<file path="src/rtl/dsp_fetch_unit.sv">
// Instruction fetch stage: PC generation, single-outstanding imem requests,
// 2-entry word FIFO toward decode, and jump/branch redirect with response drain.
module dsp_fetch_unit #(
  parameter int unsigned INST_WORD_LEN = 32,
  parameter int unsigned PC_WIDTH      = 16,
  parameter logic [PC_WIDTH-1:0]      RESET_PC = '0,
  parameter logic [INST_WORD_LEN-1:0] BUBBLE   = INST_WORD_LEN'(32'hFC00_0000)
) (
  input  logic                     clk,
  input  logic                     rst,
  output logic                     imem_req,
  output logic [PC_WIDTH-1:0]      imem_addr,
  input  logic                     imem_ready,
  input  logic [INST_WORD_LEN-1:0] imem_rdata,
  input  logic                     redirect_valid,
  input  logic [PC_WIDTH-1:0]      redirect_pc,
  input  logic                     stall,
  output logic [INST_WORD_LEN-1:0] instruction,
  output logic                     instr_valid,
  output logic [PC_WIDTH-1:0]      instr_pc
);

  localparam logic [1:0] IDLE  = 2'd0;
  localparam logic [1:0] REQ   = 2'd1;
  localparam logic [1:0] DRAIN = 2'd2;

  logic [1:0]               state, state_d;
  logic [PC_WIDTH-1:0]      pc, pc_d;
  logic [1:0]               count, count_d;
  logic                     req_d;
  logic [PC_WIDTH-1:0]      addr_d;
  logic [INST_WORD_LEN-1:0] instr_d;
  logic [PC_WIDTH-1:0]      ipc_d;
  logic                     valid_d;
  // Second FIFO slot; the head slot is the instruction/instr_pc register pair.
  logic [INST_WORD_LEN-1:0] buf_data, buf_data_d;
  logic [PC_WIDTH-1:0]      buf_pc, buf_pc_d;
  logic                     fire, push, pop;

  // Next-state, FIFO update and registered-output computation.
  always_comb begin
    state_d    = state;
    pc_d       = pc;
    count_d    = count;
    instr_d    = instruction;
    ipc_d      = instr_pc;
    buf_data_d = buf_data;
    buf_pc_d   = buf_pc;
    fire       = imem_req & imem_ready;
    pop        = instr_valid & ~stall;
    push       = 1'b0;

    if (redirect_valid) begin
      pc_d    = redirect_pc;
      count_d = 2'd0;
      instr_d = BUBBLE;
      case (state)
        REQ:     state_d = (imem_req && !imem_ready) ? DRAIN : REQ;
        DRAIN:   state_d = imem_ready ? REQ : DRAIN;
        default: state_d = REQ;
      endcase
    end else begin
      push    = (state == REQ) && fire;
      count_d = 2'(count + {1'b0, push} - {1'b0, pop});
      if (push) pc_d = pc + PC_WIDTH'(1);

      case ({push, pop})
        2'b10: begin
          if (count == 2'd0) begin
            instr_d = imem_rdata;
            ipc_d   = imem_addr;
          end else begin
            buf_data_d = imem_rdata;
            buf_pc_d   = imem_addr;
          end
        end
        2'b01: begin
          if (count == 2'd2) begin
            instr_d = buf_data;
            ipc_d   = buf_pc;
          end else begin
            instr_d = BUBBLE;
          end
        end
        2'b11: begin
          if (count == 2'd2) begin
            instr_d    = buf_data;
            ipc_d      = buf_pc;
            buf_data_d = imem_rdata;
            buf_pc_d   = imem_addr;
          end else begin
            instr_d = imem_rdata;
            ipc_d   = imem_addr;
          end
        end
        default: ;
      endcase

      case (state)
        DRAIN:   state_d = imem_ready ? REQ : DRAIN;
        default: state_d = (count_d < 2'd2) ? REQ : IDLE;
      endcase
    end

    valid_d = (count_d != 2'd0);
    req_d   = (state_d != IDLE);
    // While draining, the old address stays on the bus until the discarded response.
    addr_d  = (state_d == DRAIN) ? imem_addr : pc_d;
  end

  always_ff @(posedge clk or posedge rst) begin
    if (rst) begin
      state       <= REQ;
      pc          <= RESET_PC;
      count       <= 2'd0;
      imem_req    <= 1'b0;
      imem_addr   <= RESET_PC;
      instruction <= BUBBLE;
      instr_valid <= 1'b0;
      instr_pc    <= '0;
      buf_data    <= BUBBLE;
      buf_pc      <= '0;
    end else begin
      state       <= state_d;
      pc          <= pc_d;
      count       <= count_d;
      imem_req    <= req_d;
      imem_addr   <= addr_d;
      instruction <= instr_d;
      instr_valid <= valid_d;
      instr_pc    <= ipc_d;
      buf_data    <= buf_data_d;
      buf_pc      <= buf_pc_d;
    end
  end

  // Request gating must never let a word land in a full FIFO without a pop.
  always_ff @(posedge clk) begin
    if (!rst) assert (!(push && (count == 2'd2) && !pop));
  end

endmodule
</file>
<file path="config.mk">
export PLATFORM = asap7
export DESIGN_NAME = dsp_fetch_unit
export DESIGN_NICKNAME = d
export VERILOG_FILES = /design/src/rtl/dsp_fetch_unit.sv
export SDC_FILE = /design/constraint.sdc
export NUM_CORES = 1
export LEC_CHECK = 0
export BUFFER_PORTS_ARGS = -buffer_cell BUFx2_ASAP7_75t_R
export CORE_MARGIN = 1
export CORE_UTILIZATION = 35
export CORNER = WC
export CTS_CLUSTER_SIZE = 10
export DETAILED_ROUTE_END_ITERATION = 10
export GPL_TIMING_DRIVEN = 0
export HOLD_SLACK_MARGIN = 6.0
export SLEW_MARGIN = 10
export SYNTH_ARGS = -nofsm -noshare
export SYNTH_HDL_FRONTEND = slang
export SYNTH_SLANG_ARGS = --single-unit
</file>
<file path="constraint.sdc">
# times in ps, capacitances in fF
create_clock -name clk -period 1710 [get_ports clk]
set_input_delay 0 -clock clk [delete_from_list [all_inputs] [get_ports clk]]
set_output_delay 0 -clock clk [all_outputs]
set_load 1 [all_outputs]
</file>
==> out/qor.csv, run 1 <==
stage,metric,value,unit
timing,slew_violations,0,
route,drt_iter0_drc,107,
yosys,netlist_area,99.01,um2
route,drtPass1Iterations,4,
timing,period_share,0.3258,
final_layout,num_antenna_cells,0,
final_layout,drive_above_1_share,0.4665,
final_layout,multi_input_area,39.88,um2
final_layout,seqCellArea,50.80,um2
clock_network,htreeDepth,4,
setup_path,startpoint_type,register,
global_route,grt-ovfl-total,0,
clock_network,cts_resized,0,
global_route,track_usage,0.07825,
die,io_pins,119,
die,initial_utilization,0.3591,
yosys,synth.avg_cell_area,0.1496,um2
clock_network,cts.sinks,134,
yosys,synth_top_area_share,0.5130,
final_layout,layout.nets,1189,
setup_path,arrival,673,ps
clock_network,root_buffer,BUFx4,
timing,finalCriticalPeriod,557.2,ps
setup_path,crit_path_end_kind,register,
power_and_ir_drop,power_density,2326,nW/um2
setup_path,crit_slowest_cell,DFFASRHQNx1,
yosys,ys_ff_latch,134,
final_layout,areaGrowthSynthToFinish,39.40,%
yosys,yosysSeqAreaShare,0.5130,
route,drt_drc_violations_left,0,
route,routed_wl,2251,um
worst_hold_path,hp-class,input port to register,
place,io_buffer_count,118,
global_route,grt_pass1_wl,3622,um
timing,worst_pin_slew,123.7,ps
place,dp_slack,1162,ps
setup_path,worstPathMaxFanout,8,
die,rows,61,
timing,finalClockSkew,7.811,ps
outcome,status,"complete, no violations",
yosys,yosysWarnings,1,
route,ant_nets,0,
timing,fin_tns_setup,0,ps
place,place.gp.congestion,0.5342,
setup_path,cp_cell_sequence,OR3x1 -> OR4x1 -> BUFx6f -> OR5x1 -> OR4x1 -> OA211x2 -> BUFx6f,
route,wl_per_cell,1.771,um
clock_network,cts_tree,done,
timing,fin_ws,1153,ps
global_route,first_global_vias,7402,
clock_network,clock_latency,124,ps
timing,timing.fmax,1795,MHz
timing,rsz0062_at_grt,false,
setup_path,slowest_delay,124,ps
yosys,synth_cell_types,34,
timing,setup_viol,0,
power_and_ir_drop,p_leak,1.314,uW
die,die_w,18.82,um
die,design.core.area,275.7,um2
timing,finalHoldViolCount,0,
timing,relSlewSlack,0.6134,
yosys,ys_top_cells_by_area,"DFFASRHQNx1, AO22x1, OA21x2",
setup_path,critical_path_class,register to register,
yosys,synth_top_cell_by_area,DFFASRHQNx1,
flow_run,cap_violations,0,
power_and_ir_drop,vdd_drop_max,0.7841,mV
route,vias,7762,
clock_network,cts_made_buffers,17,
place,dp_hpwl,1591,um
yosys,synthCells,662,
global_route,grt_max_degree,34,
die,dieHeight,18.82,um
route,routed_via_density,6.107,
die,die-area,354.2,um2
final_layout,n_fill_cell,1476,
setup_path,critical_path_required,1826,ps
clock_network,path_clk_slew,23,ps
clock_network,clockBufferDepth,2,
[worst max-delay path, delay by kind of cell, from the launching register on]
kind	cells	cell delay (ps)
flip-flops	1	123
AND/OR/NAND/NOR	4	295
AO/OA/AOI/OAI	1	64
buffers and inverters	2	64
[registers in the layout, indices dropped and copies added, names as in the netlist, 2 cells and up]
register / flops
buf_data: 32
instruction: 32
buf_pc: 16
imem_addr: 16
instr_pc: 16
pc: 16
count: 2
state: 2
[where the power goes]
part | internal, uW | total [uW] | switching (uW) | leakage (uW)
clock | 44.6 | 73.0 | 28.3 | 0.101
sequential | 108 | 123 | 14.5 | 0.335
combinational | 67.5 | 125 | 56.7 | 0.877
[final cells by class]
cell class,count,area share
Buffer,47,0.02620
Clock buffer,27,0.03422
Clock inverter,5,0.002958
Inverter,107,0.03422
Multi-Input combinational cell,373,0.2889
Sequential cell,134,0.3680
Tap cell,122,0.02577
Tie cell,134,0.04246
Timing Repair Buffer,322,0.1772
[synthesized netlist by cell type]
cell type / instances
BUFx6f: 2
NOR3x1: 3
OA221x2: 1
AND4x2: 1
OA211x2: 5
AND3x1: 37
OA21x2: 55
INVx1: 107
AND2x2: 19
BUFx2: 42
AND5x1: 1
OA22x2: 2
AO31x2: 3
XOR2x2: 7
OR3x1: 14
OR2x2: 30
TIEHIx1: 1
OR5x2: 3
OR5x1: 2
OAI21x1: 6
AO221x1: 4
OR4x2: 3
OA31x2: 1
DFFASRHQNx1: 134
NAND2x1: 41
AO22x1: 58
AOI21x1: 18
OR4x1: 8
XNOR2x2: 4
AO21x1: 33
AOI221x1: 1
BUFx3: 3
AOI22x1: 7
NOR2x1: 6
[layer usage]
layer	up-vias	track usage	routed length, um	part of all wire
M1	3034	-	-	-
M2	4270	0.1807	923	0.41
M3	368	0.1562	1090	0.48
M4	90	0.01765	142	0.063
M5	0	0.02948	94	0.042
M6	0	0	0	0
M7	-	0	0	0
[per-stage QoR]
step | area (um2) | util | hold WS (ps) | std cells | total power [uW]
5_1_grt | 138.0 | 0.5006 | 6.475 | 1271 | 333.7
6_report | 138.0 | 0.5006 | 10.07 | 1271 | 321.1
2_1_floorplan | 104.8 | - | 5.620 | 795 | 211.0
3_3_place_gp | 117.0 | 0.4243 | 36.76 | 1035 | 238.2
4_1_cts | 137.9 | 0.5001 | 6.259 | 1269 | 322.7
3_5_place_dp | 118.3 | 0.4291 | 22.10 | 1039 | 238.5
[path summary, 6_finish.rpt]
| kind | slack (ps) | startpoint | endpoint | depth (start not counted) |
|---|---|---|---|---|
| worst max-delay path | 1153 | pc[4]$_DFF_PP0_ | pc[11]$_DFF_PP0_ | 7 |
| worst min-delay path | 10 | redirect_pc[10] | pc[10]$_DFF_PP0_ | 6 |
| max in group asynchronous | 1480 | rst | state[0]$_DFF_PP1_ | 9 |
| worst max register to register | 1153 | pc[4]$_DFF_PP0_ | pc[11]$_DFF_PP0_ | 7 |
| worst min register to register | 84 | instruction[28]$_DFFE_PP1P_ | instruction[28]$_DFFE_PP1P_ | 1 |
| min in group asynchronous | 33 | rst | instruction[3]$_DFFE_PP0P_ | 7 |
[logic make-up after synthesis]
family,Yosys count,synth area share
compound gates,194,0.2297
xor+xnor,11,0.01782
buf+inv,154,0.08379
flops,134,0.5130
other cells,1,0.0004418
simple gates,168,0.1552
[timing repair]
action	4_1_cts	5_1_grt
hold buffers	198	2
setup buffers	0	0
hold endpoints to repair	235	2
[cells in the final DEF, fill, tap and decap left out, types with 18 or more instances in the layout]
| cell | Yosys | routed |
|---|---|---|
| BUFx2 | 42 | 365 |
| DFFASRHQNx1 | 134 | 134 |
| TIEHIx1 | 1 | 134 |
| INVx1 | 107 | 106 |
| AO22x1 | 58 | 58 |
| OA21x2 | 55 | 55 |
| NAND2x1 | 41 | 41 |
| AND3x1 | 37 | 37 |
| AO21x1 | 33 | 33 |
| OR2x2 | 30 | 30 |
| BUFx10 | 0 | 20 |
| AND2x2 | 19 | 19 |
| AOI21x1 | 18 | 18 |
Note: power is estimated with default switching activity, not from simulation.
==> run 2, diff against run 1 <==
Clock period 1710 ps to 520 ps, I/O delays scaled along.
==> run 2 against run 1 <==
  * Maximum frequency grew 8.6%
  * Register-to-register slack got worse by 1100 ps
  * Clock skew is 0.22 ps higher
  * Die area did not move
  * Clock power increased to 3.4 times the previous value
  * Utilization is 0.23 points higher
  * Critical endpoint is now imem_addr[14]$_DFFE_PP0N_
  * Highest routed layer unchanged
  * Combinational power increased to 3.3 times the previous value
  * Critical path depth shrank 1
==> out/qor.csv, run 2 (same netlist as run 1, synthesis figures left out) <==
stage,metric,value,unit,change
route,vias,7785,,+0.30%
die,initial_utilization,0.3591,,unchanged
global_route,m3_usage,0.1569,,+0.0006711
timing,period_share,0.9870,,+0.6612
setup_path,crit_path_end_kind,register,,
timing,finalClockSkew,8.032,ps,+0.2214 ps
route,ant_nets,0,,unchanged
die,die_w,18.82,um,unchanged
power_and_ir_drop,vdd_drop_max,2.539,mV,+220%
route,routed_via_density,6.106,,about the same
global_route,grt-busiest-layer,M2,,
global_route,use_m4,0.01841,,+0.0007625
global_route,grt_pass1_wl,3621,um,about the same
place,dp_hpwl,1601,um,+0.64%
clock_network,clock_latency,124,ps,about the same
timing,rsz0062_at_grt,false,,
route,drt_drc_violations_left,0,,unchanged
timing,relSlewSlack,0.6686,,+0.05523
final_layout,drive_above_1_share,0.4709,,+0.004453
die,rows,61,,unchanged
worst_hold_path,hold_start,redirect_pc[5],,
global_route,first_global_vias,7327,,-1.0%
die,design.core.area,275.7,um2,unchanged
power_and_ir_drop,swShare,0.3133,,+0.003375
clock_network,cts_made_buffers,17,,unchanged
final_layout,n_fill_cell,1432,,-3.0%
power_and_ir_drop,p_leak,1.330,uW,+1.2%
timing,fin_ws,6.739,ps,-1146 ps
setup_path,r2r_end,imem_addr[14]$_DFFE_PP0N_,,
place,place_area,117.9,um2,-0.32%
final_layout,mostFrequentLayoutCells,"BUFx2, DFFASRHQNx1, TIEHIx1, INVx1, AO22x1",,
worst_hold_path,hold_end,pc[5]$_DFF_PP0_,,
final_layout,areaGrowthSynthToFinish,40.04,%,
route,drt_iter0_drc,159,,+49%
setup_path,arrival,603,ps,-70 ps
die,io_pins,119,,unchanged
setup_path,r2r_cells,6,,-1
setup_path,critical_path_required,610,ps,-1216 ps
global_route,grtUsagem2,0.1787,,-0.001993
timing,slew_violations,0,,unchanged
timing,finalCriticalPeriod,513.3,ps,-43.93 ps
place,place.gp.congestion,0.5496,,+2.9%
timing,setup_viol,0,,unchanged
final_layout,final_common_cell,BUFx2,,
clock_network,cts.sinks,134,,unchanged
final_layout,reg.largest.list,"buf_data: 32 flops, instruction: 32 flops",,
power_and_ir_drop,intPower,728.7,uW,+230%
global_route,grt-ovfl-total,0,,unchanged
setup_path,startpoint_type,register,,
die,die-area,354.2,um2,unchanged
timing,timing.fmax,1948,MHz,+8.6%
power_and_ir_drop,seqPwrFrac,0.378,,-0.005
power_and_ir_drop,combinationalPowerShare,0.390,,about the same
final_layout,num_antenna_cells,0,,unchanged
timing,finalHoldViolCount,0,,unchanged
setup_path,startpoint,pc[0]$_DFF_PP0_,,
setup_path,reg2reg_from,pc[0]$_DFF_PP0_,,
clock_network,htreeDepth,4,,unchanged
worst_hold_path,hp-class,input port to register,,
route,drtPass1Iterations,3,,-1
global_route,grt_max_degree,52,,+53%
power_and_ir_drop,p_switching,333.0,uW,+230%
clock_network,root_buffer,BUFx4,,
worst_hold_path,hold_path_depth,6,,unchanged
place,dp_slack,-21.26,ps,-1183 ps
setup_path,worstPathMaxFanout,4,,-4
route,routed_wl,2259,um,+0.36%
flow_run,cap_violations,0,,unchanged
place,io_buffer_count,118,,unchanged
setup_path,critical_path_class,register to register,,
clock_network,path_clk_slew,23,ps,about the same
setup_path,r2r_setup_slack,7,ps,-1146 ps
power_and_ir_drop,clkPwrFrac,0.232,,+0.005
outcome,status,"complete, no violations",,
clock_network,cts_tree,done,,
final_layout,stdcell_area,138.7,um2,+0.45%
route,wl_per_cell,1.772,um,about the same
timing,worst_pin_slew,106.0,ps,-17.67 ps
die,dieHeight,18.82,um,unchanged
power_and_ir_drop,power_density,7667,nW/um2,+230%
final_layout,layout.nets,1193,,+0.34%
global_route,track_usage,0.07789,,-0.0003519
clock_network,clockBufferDepth,2,,unchanged
## run 2: changes by cell type in the layout (fill, tap and decap cells not counted), sizes merged
cell,delta
BUF,+1
INV,+3
## run 2: through the flow
step	hold slack [ps]	std cells	power, uW	setup TNS [ps]	utilization
after detailed placement	35.13	1037	782.6	-291.0	0.4278
after global placement	36.73	1035	779.5	-915.6	0.4244
final	10.82	1275	1063	0	0.5029
after floorplan	5.620	795	690.7	0	-
after CTS	6.142	1271	1068	0	0.5011
after global routing	6.055	1275	1105	0	0.5029
## run 2: cell type report
cell class / instances / area [um2] / share of cell area
sequential: 134 / 50.80 / 0.3664
multi-input combinational: 373 / 39.99 / 0.2884
timing repair buffer: 326 / 24.60 / 0.1774
tie: 134 / 5.861 / 0.04227
inverter: 107 / 4.768 / 0.03438
clock buffer: 24 / 4.607 / 0.03323
buffer: 47 / 3.762 / 0.02713
tap: 122 / 3.558 / 0.02566
clock inverter: 8 / 0.7144 / 0.005152
## run 2: power groups by stage
stage / clock, uW / sequential (uW) / combinational, uW
finish: 246 / 402 / 415
global placement: 0 / 409 / 371
global route: 258 / 407 / 439
detailed placement: 0 / 408 / 375
CTS: 250 / 402 / 415
floorplan: 0 / 403 / 288
## run 2: repair_timing
item                                   4_1_cts  5_1_grt
endpoints found under the hold margin      233        2
setup buffers                                4        2
setup endpoints to repair                   36       24
gates cloned                                 0        0
pin swaps                                    0        1
hold buffers                               198        2
## run 2: routing by layer
| metal | wire length (um) | vias to the layer above |
|---|---|---|
| M6 | 0 | 0 |
| M3 | 1111 | 384 |
| M5 | 92 | 0 |
| M2 | 903 | 4270 |
| M1 | - | 3042 |
| M4 | 152 | 89 |
| M7 | 0 | - |
## run 2: how the worst max path moves through the flow
| stage | to | slack, ps | cells after the start |
|---|---|---|---|
| after detailed placement | instruction[0]$_DFFE_PP0P_ | -21 | 8 |
| after CTS | imem_addr[14]$_DFFE_PP0N_ | 0.7 | 6 |
| after global routing | imem_addr[14]$_DFFE_PP0N_ | 1 | 6 |
| final | imem_addr[14]$_DFFE_PP0N_ | 7 | 6 |
| after floorplan | pc[11]$_DFF_PP0_ | 0.4 | 7 |
| after global placement | state[0]$_DFF_PP1_ | -65 | 2 |
## run 2: critical path, stage by stage (launching register included)
cell	delay [ps]
DFFASRHQNx1	115
OR4x1	68
OR4x1	84
OR5x2	92
XOR2x2	56
OA211x2	37
BUFx2	26
==> run 3, diff against run 2 <==
Settings changed: SETUP_SLACK_MARGIN from default to 10.0.
==> run 3 against run 2 <==
  * Wire length up 0.89%
  * Worst hold slack better by 0.56 ps
  * Global-route usage up 0.17 points
  * Flip-flop and latch count unchanged
  * Combinational power about the same
  * Maximum frequency up 1.1%
  * Non-clock buffer count up 7
==> out/qor.csv, run 3 (same netlist as run 1, synthesis figures left out) <==
stage,metric,value,unit,change
die,dieHeight,18.82,um,unchanged
setup_path,r2r_cells,6,,unchanged
power_and_ir_drop,p_total,1055,uW,-0.76%
timing,finalHoldViolCount,0,,unchanged
setup_path,worst-path-stages,6,,unchanged
final_layout,layout.nets,1200,,+0.59%
setup_path,path_delay_family,simple AND/OR/NAND/NOR gates,,
power_and_ir_drop,clkPwrFrac,0.227,,-0.005
global_route,grt_max_degree,50,,-3.8%
setup_path,crit_end,imem_addr[14]$_DFFE_PP0N_,,
setup_path,startpoint_type,register,,
clock_network,root_buffer,BUFx4,,
place,dp_hpwl,1575,um,-1.6%
final_layout,fin_cells,1282,,+0.55%
power_and_ir_drop,intPower,725.3,uW,-0.46%
place,io_buffer_count,118,,unchanged
setup_path,slowest_delay,115,ps,about the same
outcome,status,"complete, no violations",,
route,wl_per_cell,1.778,um,+0.33%
timing,period_share,0.9762,,-0.01082
clock_network,clockBufferDepth,2,,unchanged
timing,worst_pin_slew,105.1,ps,-0.9115 ps
route,ant_nets,0,,unchanged
clock_network,cts.sinks,134,,unchanged
power_and_ir_drop,p_switching,328.3,uW,-1.4%
setup_path,cp_cell_sequence,OR4x1 -> OR4x1 -> OR5x2 -> XOR2x2 -> OA211x2 -> BUFx2,,
die,io_pins,119,,unchanged
setup_path,worstPathMaxFanout,5,,+1
power_and_ir_drop,p_leak,1.331,uW,about the same
clock_network,cts_made_buffers,17,,unchanged
timing,finalClockSkew,8.053,ps,+0.02039 ps
setup_path,r2r_setup_slack,12,ps,+6 ps
setup_path,crit_path_end_kind,register,,
final_layout,final_core_util,0.5038,,+0.0008990
power_and_ir_drop,vdd_drop_max,2.477,mV,-2.4%
final_layout,stdcell_area,138.9,um2,+0.18%
final_layout,n_fill_cell,1450,,+1.3%
die,die-area,354.2,um2,unchanged
place,place.gp.congestion,0.5402,,-1.7%
route,drt_drc_violations_left,0,,unchanged
timing,finalCriticalPeriod,507.6,ps,-5.624 ps
global_route,grt-ovfl-total,0,,unchanged
route,vias,7920,,+1.7%
place,place_area,117.9,um2,unchanged
route,drt_iter0_drc,132,,-17%
final_layout,mostFrequentLayoutCells,"BUFx2, DFFASRHQNx1, TIEHIx1, INVx1, AO22x1",,
final_layout,final_common_cell,BUFx2,,
timing,relSlewSlack,0.6715,,+0.002848
timing,timing.fmax,1970,MHz,+1.1%
setup_path,crit_slowest_cell,DFFASRHQNx1,,
route,drtPass1Iterations,4,,+1
route,routed_via_density,6.178,,+1.2%
setup_path,path_buf_inv,1,,unchanged
setup_path,reg2reg_from,pc[8]$_DFF_PP0_,,
timing,holdWs,11.38,ps,+0.5581 ps
worst_hold_path,hp-class,input port to register,,
setup_path,arrival,599,ps,-4 ps
flow_run,cap_violations,0,,unchanged
final_layout,num_antenna_cells,0,,unchanged
setup_path,startpoint,pc[8]$_DFF_PP0_,,
setup_path,r2r_end,imem_addr[14]$_DFFE_PP0N_,,
final_layout,areaGrowthSynthToFinish,40.29,%,
power_and_ir_drop,power_density,7595,nW/um2,-0.94%
die,design.core.area,275.7,um2,unchanged
timing,setup_viol,0,,unchanged
global_route,track_usage,0.07955,,+0.001652
clock_network,clock_latency,124,ps,about the same
final_layout,reg.largest.list,"buf_data: 32 flops, instruction: 32 flops",,
timing,slew_violations,0,,unchanged
global_route,grt_pass1_wl,3655,um,+0.94%
place,dp_cells,1037,,unchanged
power_and_ir_drop,combinationalPowerShare,0.392,,+0.002
global_route,first_global_vias,7409,,+1.1%
setup_path,critical_path_required,612,ps,+2 ps
die,rows,61,,unchanged
clock_network,path_clk_slew,22,ps,about the same
clock_network,cts_tree,done,,
power_and_ir_drop,swShare,0.3112,,-0.002083
power_and_ir_drop,seqPwrFrac,0.381,,+0.003
die,die_w,18.82,um,unchanged
worst_hold_path,hold_path_depth,6,,unchanged
clock_network,htreeDepth,4,,unchanged
setup_path,critical_path_class,register to register,,
setup_path,cp_common_cell,OR4x1,,
final_layout,drive_above_1_share,0.4741,,+0.003193
route,routed_wl,2279,um,+0.89%
die,initial_utilization,0.3591,,unchanged
timing,rsz0062_at_grt,true,,
-- run 3: how the worst min path moves through the flow --
stage	end	startpoint	slack, ps
after floorplan	pc[15]$_DFF_PP0_	redirect_pc[15]	6
after global routing	pc[9]$_DFF_PP0_	redirect_pc[9]	6
after CTS	imem_addr[11]$_DFFE_PP0N_	imem_ready	7
after detailed placement	pc[13]$_DFF_PP0_	redirect_pc[13]	37
final	pc[10]$_DFF_PP0_	redirect_pc[10]	11
after global placement	pc[13]$_DFF_PP0_	redirect_pc[13]	37
-- run 3: layer usage --
metal  wire length [um]  track usage  up-vias  share of wire
M7                    0            0        -              0
M6                    0            0        0              0
M5                   85      0.02595        0          0.037
M4                  165      0.01983       90          0.072
M3                 1114       0.1586      414           0.49
M2                  913       0.1857     4360           0.40
M1                    -            -     3056              -
-- run 3: what timing repair did --
item                                    4_1_cts  5_1_grt
endpoints found under the setup margin       50       32
hold buffers                                198        2
setup buffers                                 7        6
pin swaps                                     1        2
endpoints found under the hold margin       237        2
-- run 3: layout make-up --
type	count	area (um2)	share of cell area
tap	122	3.558	0.02561
multi-input combinational	373	39.99	0.2879
sequential	134	50.80	0.3657
timing repair buffer	333	25.09	0.1806
buffer	47	3.703	0.02666
clock buffer	27	4.724	0.03401
clock inverter	5	0.4082	0.002939
inverter	107	4.768	0.03432
tie	134	5.861	0.04220
-- run 3: metrics by stage --
stage | worst slack (ps) | setup TNS, ps
floorplan | 7.359 | 0
CTS | 11.21 | 0
global route | 5.098 | 0
finish | 12.36 | 0
global placement | -63.74 | -941.1
detailed placement | -23.19 | -319.3
-- run 3: worst min-delay path, cell delays in order --
cell,delay (ps)
BUFx2,23
BUFx2,26
BUFx2,26
AND2x2,27
BUFx2,28
AO21x1,28
-- run 3: power groups by stage --
stage / Combinational (uW) / Clock [uW] / Sequential (uW)
after floorplan: 288 / 0 / 403
after global placement: 370 / 0 / 409
after detailed placement: 374 / 0 / 408
after CTS: 412 / 242 / 402
after global routing: 439 / 251 / 407
final: 414 / 240 / 402
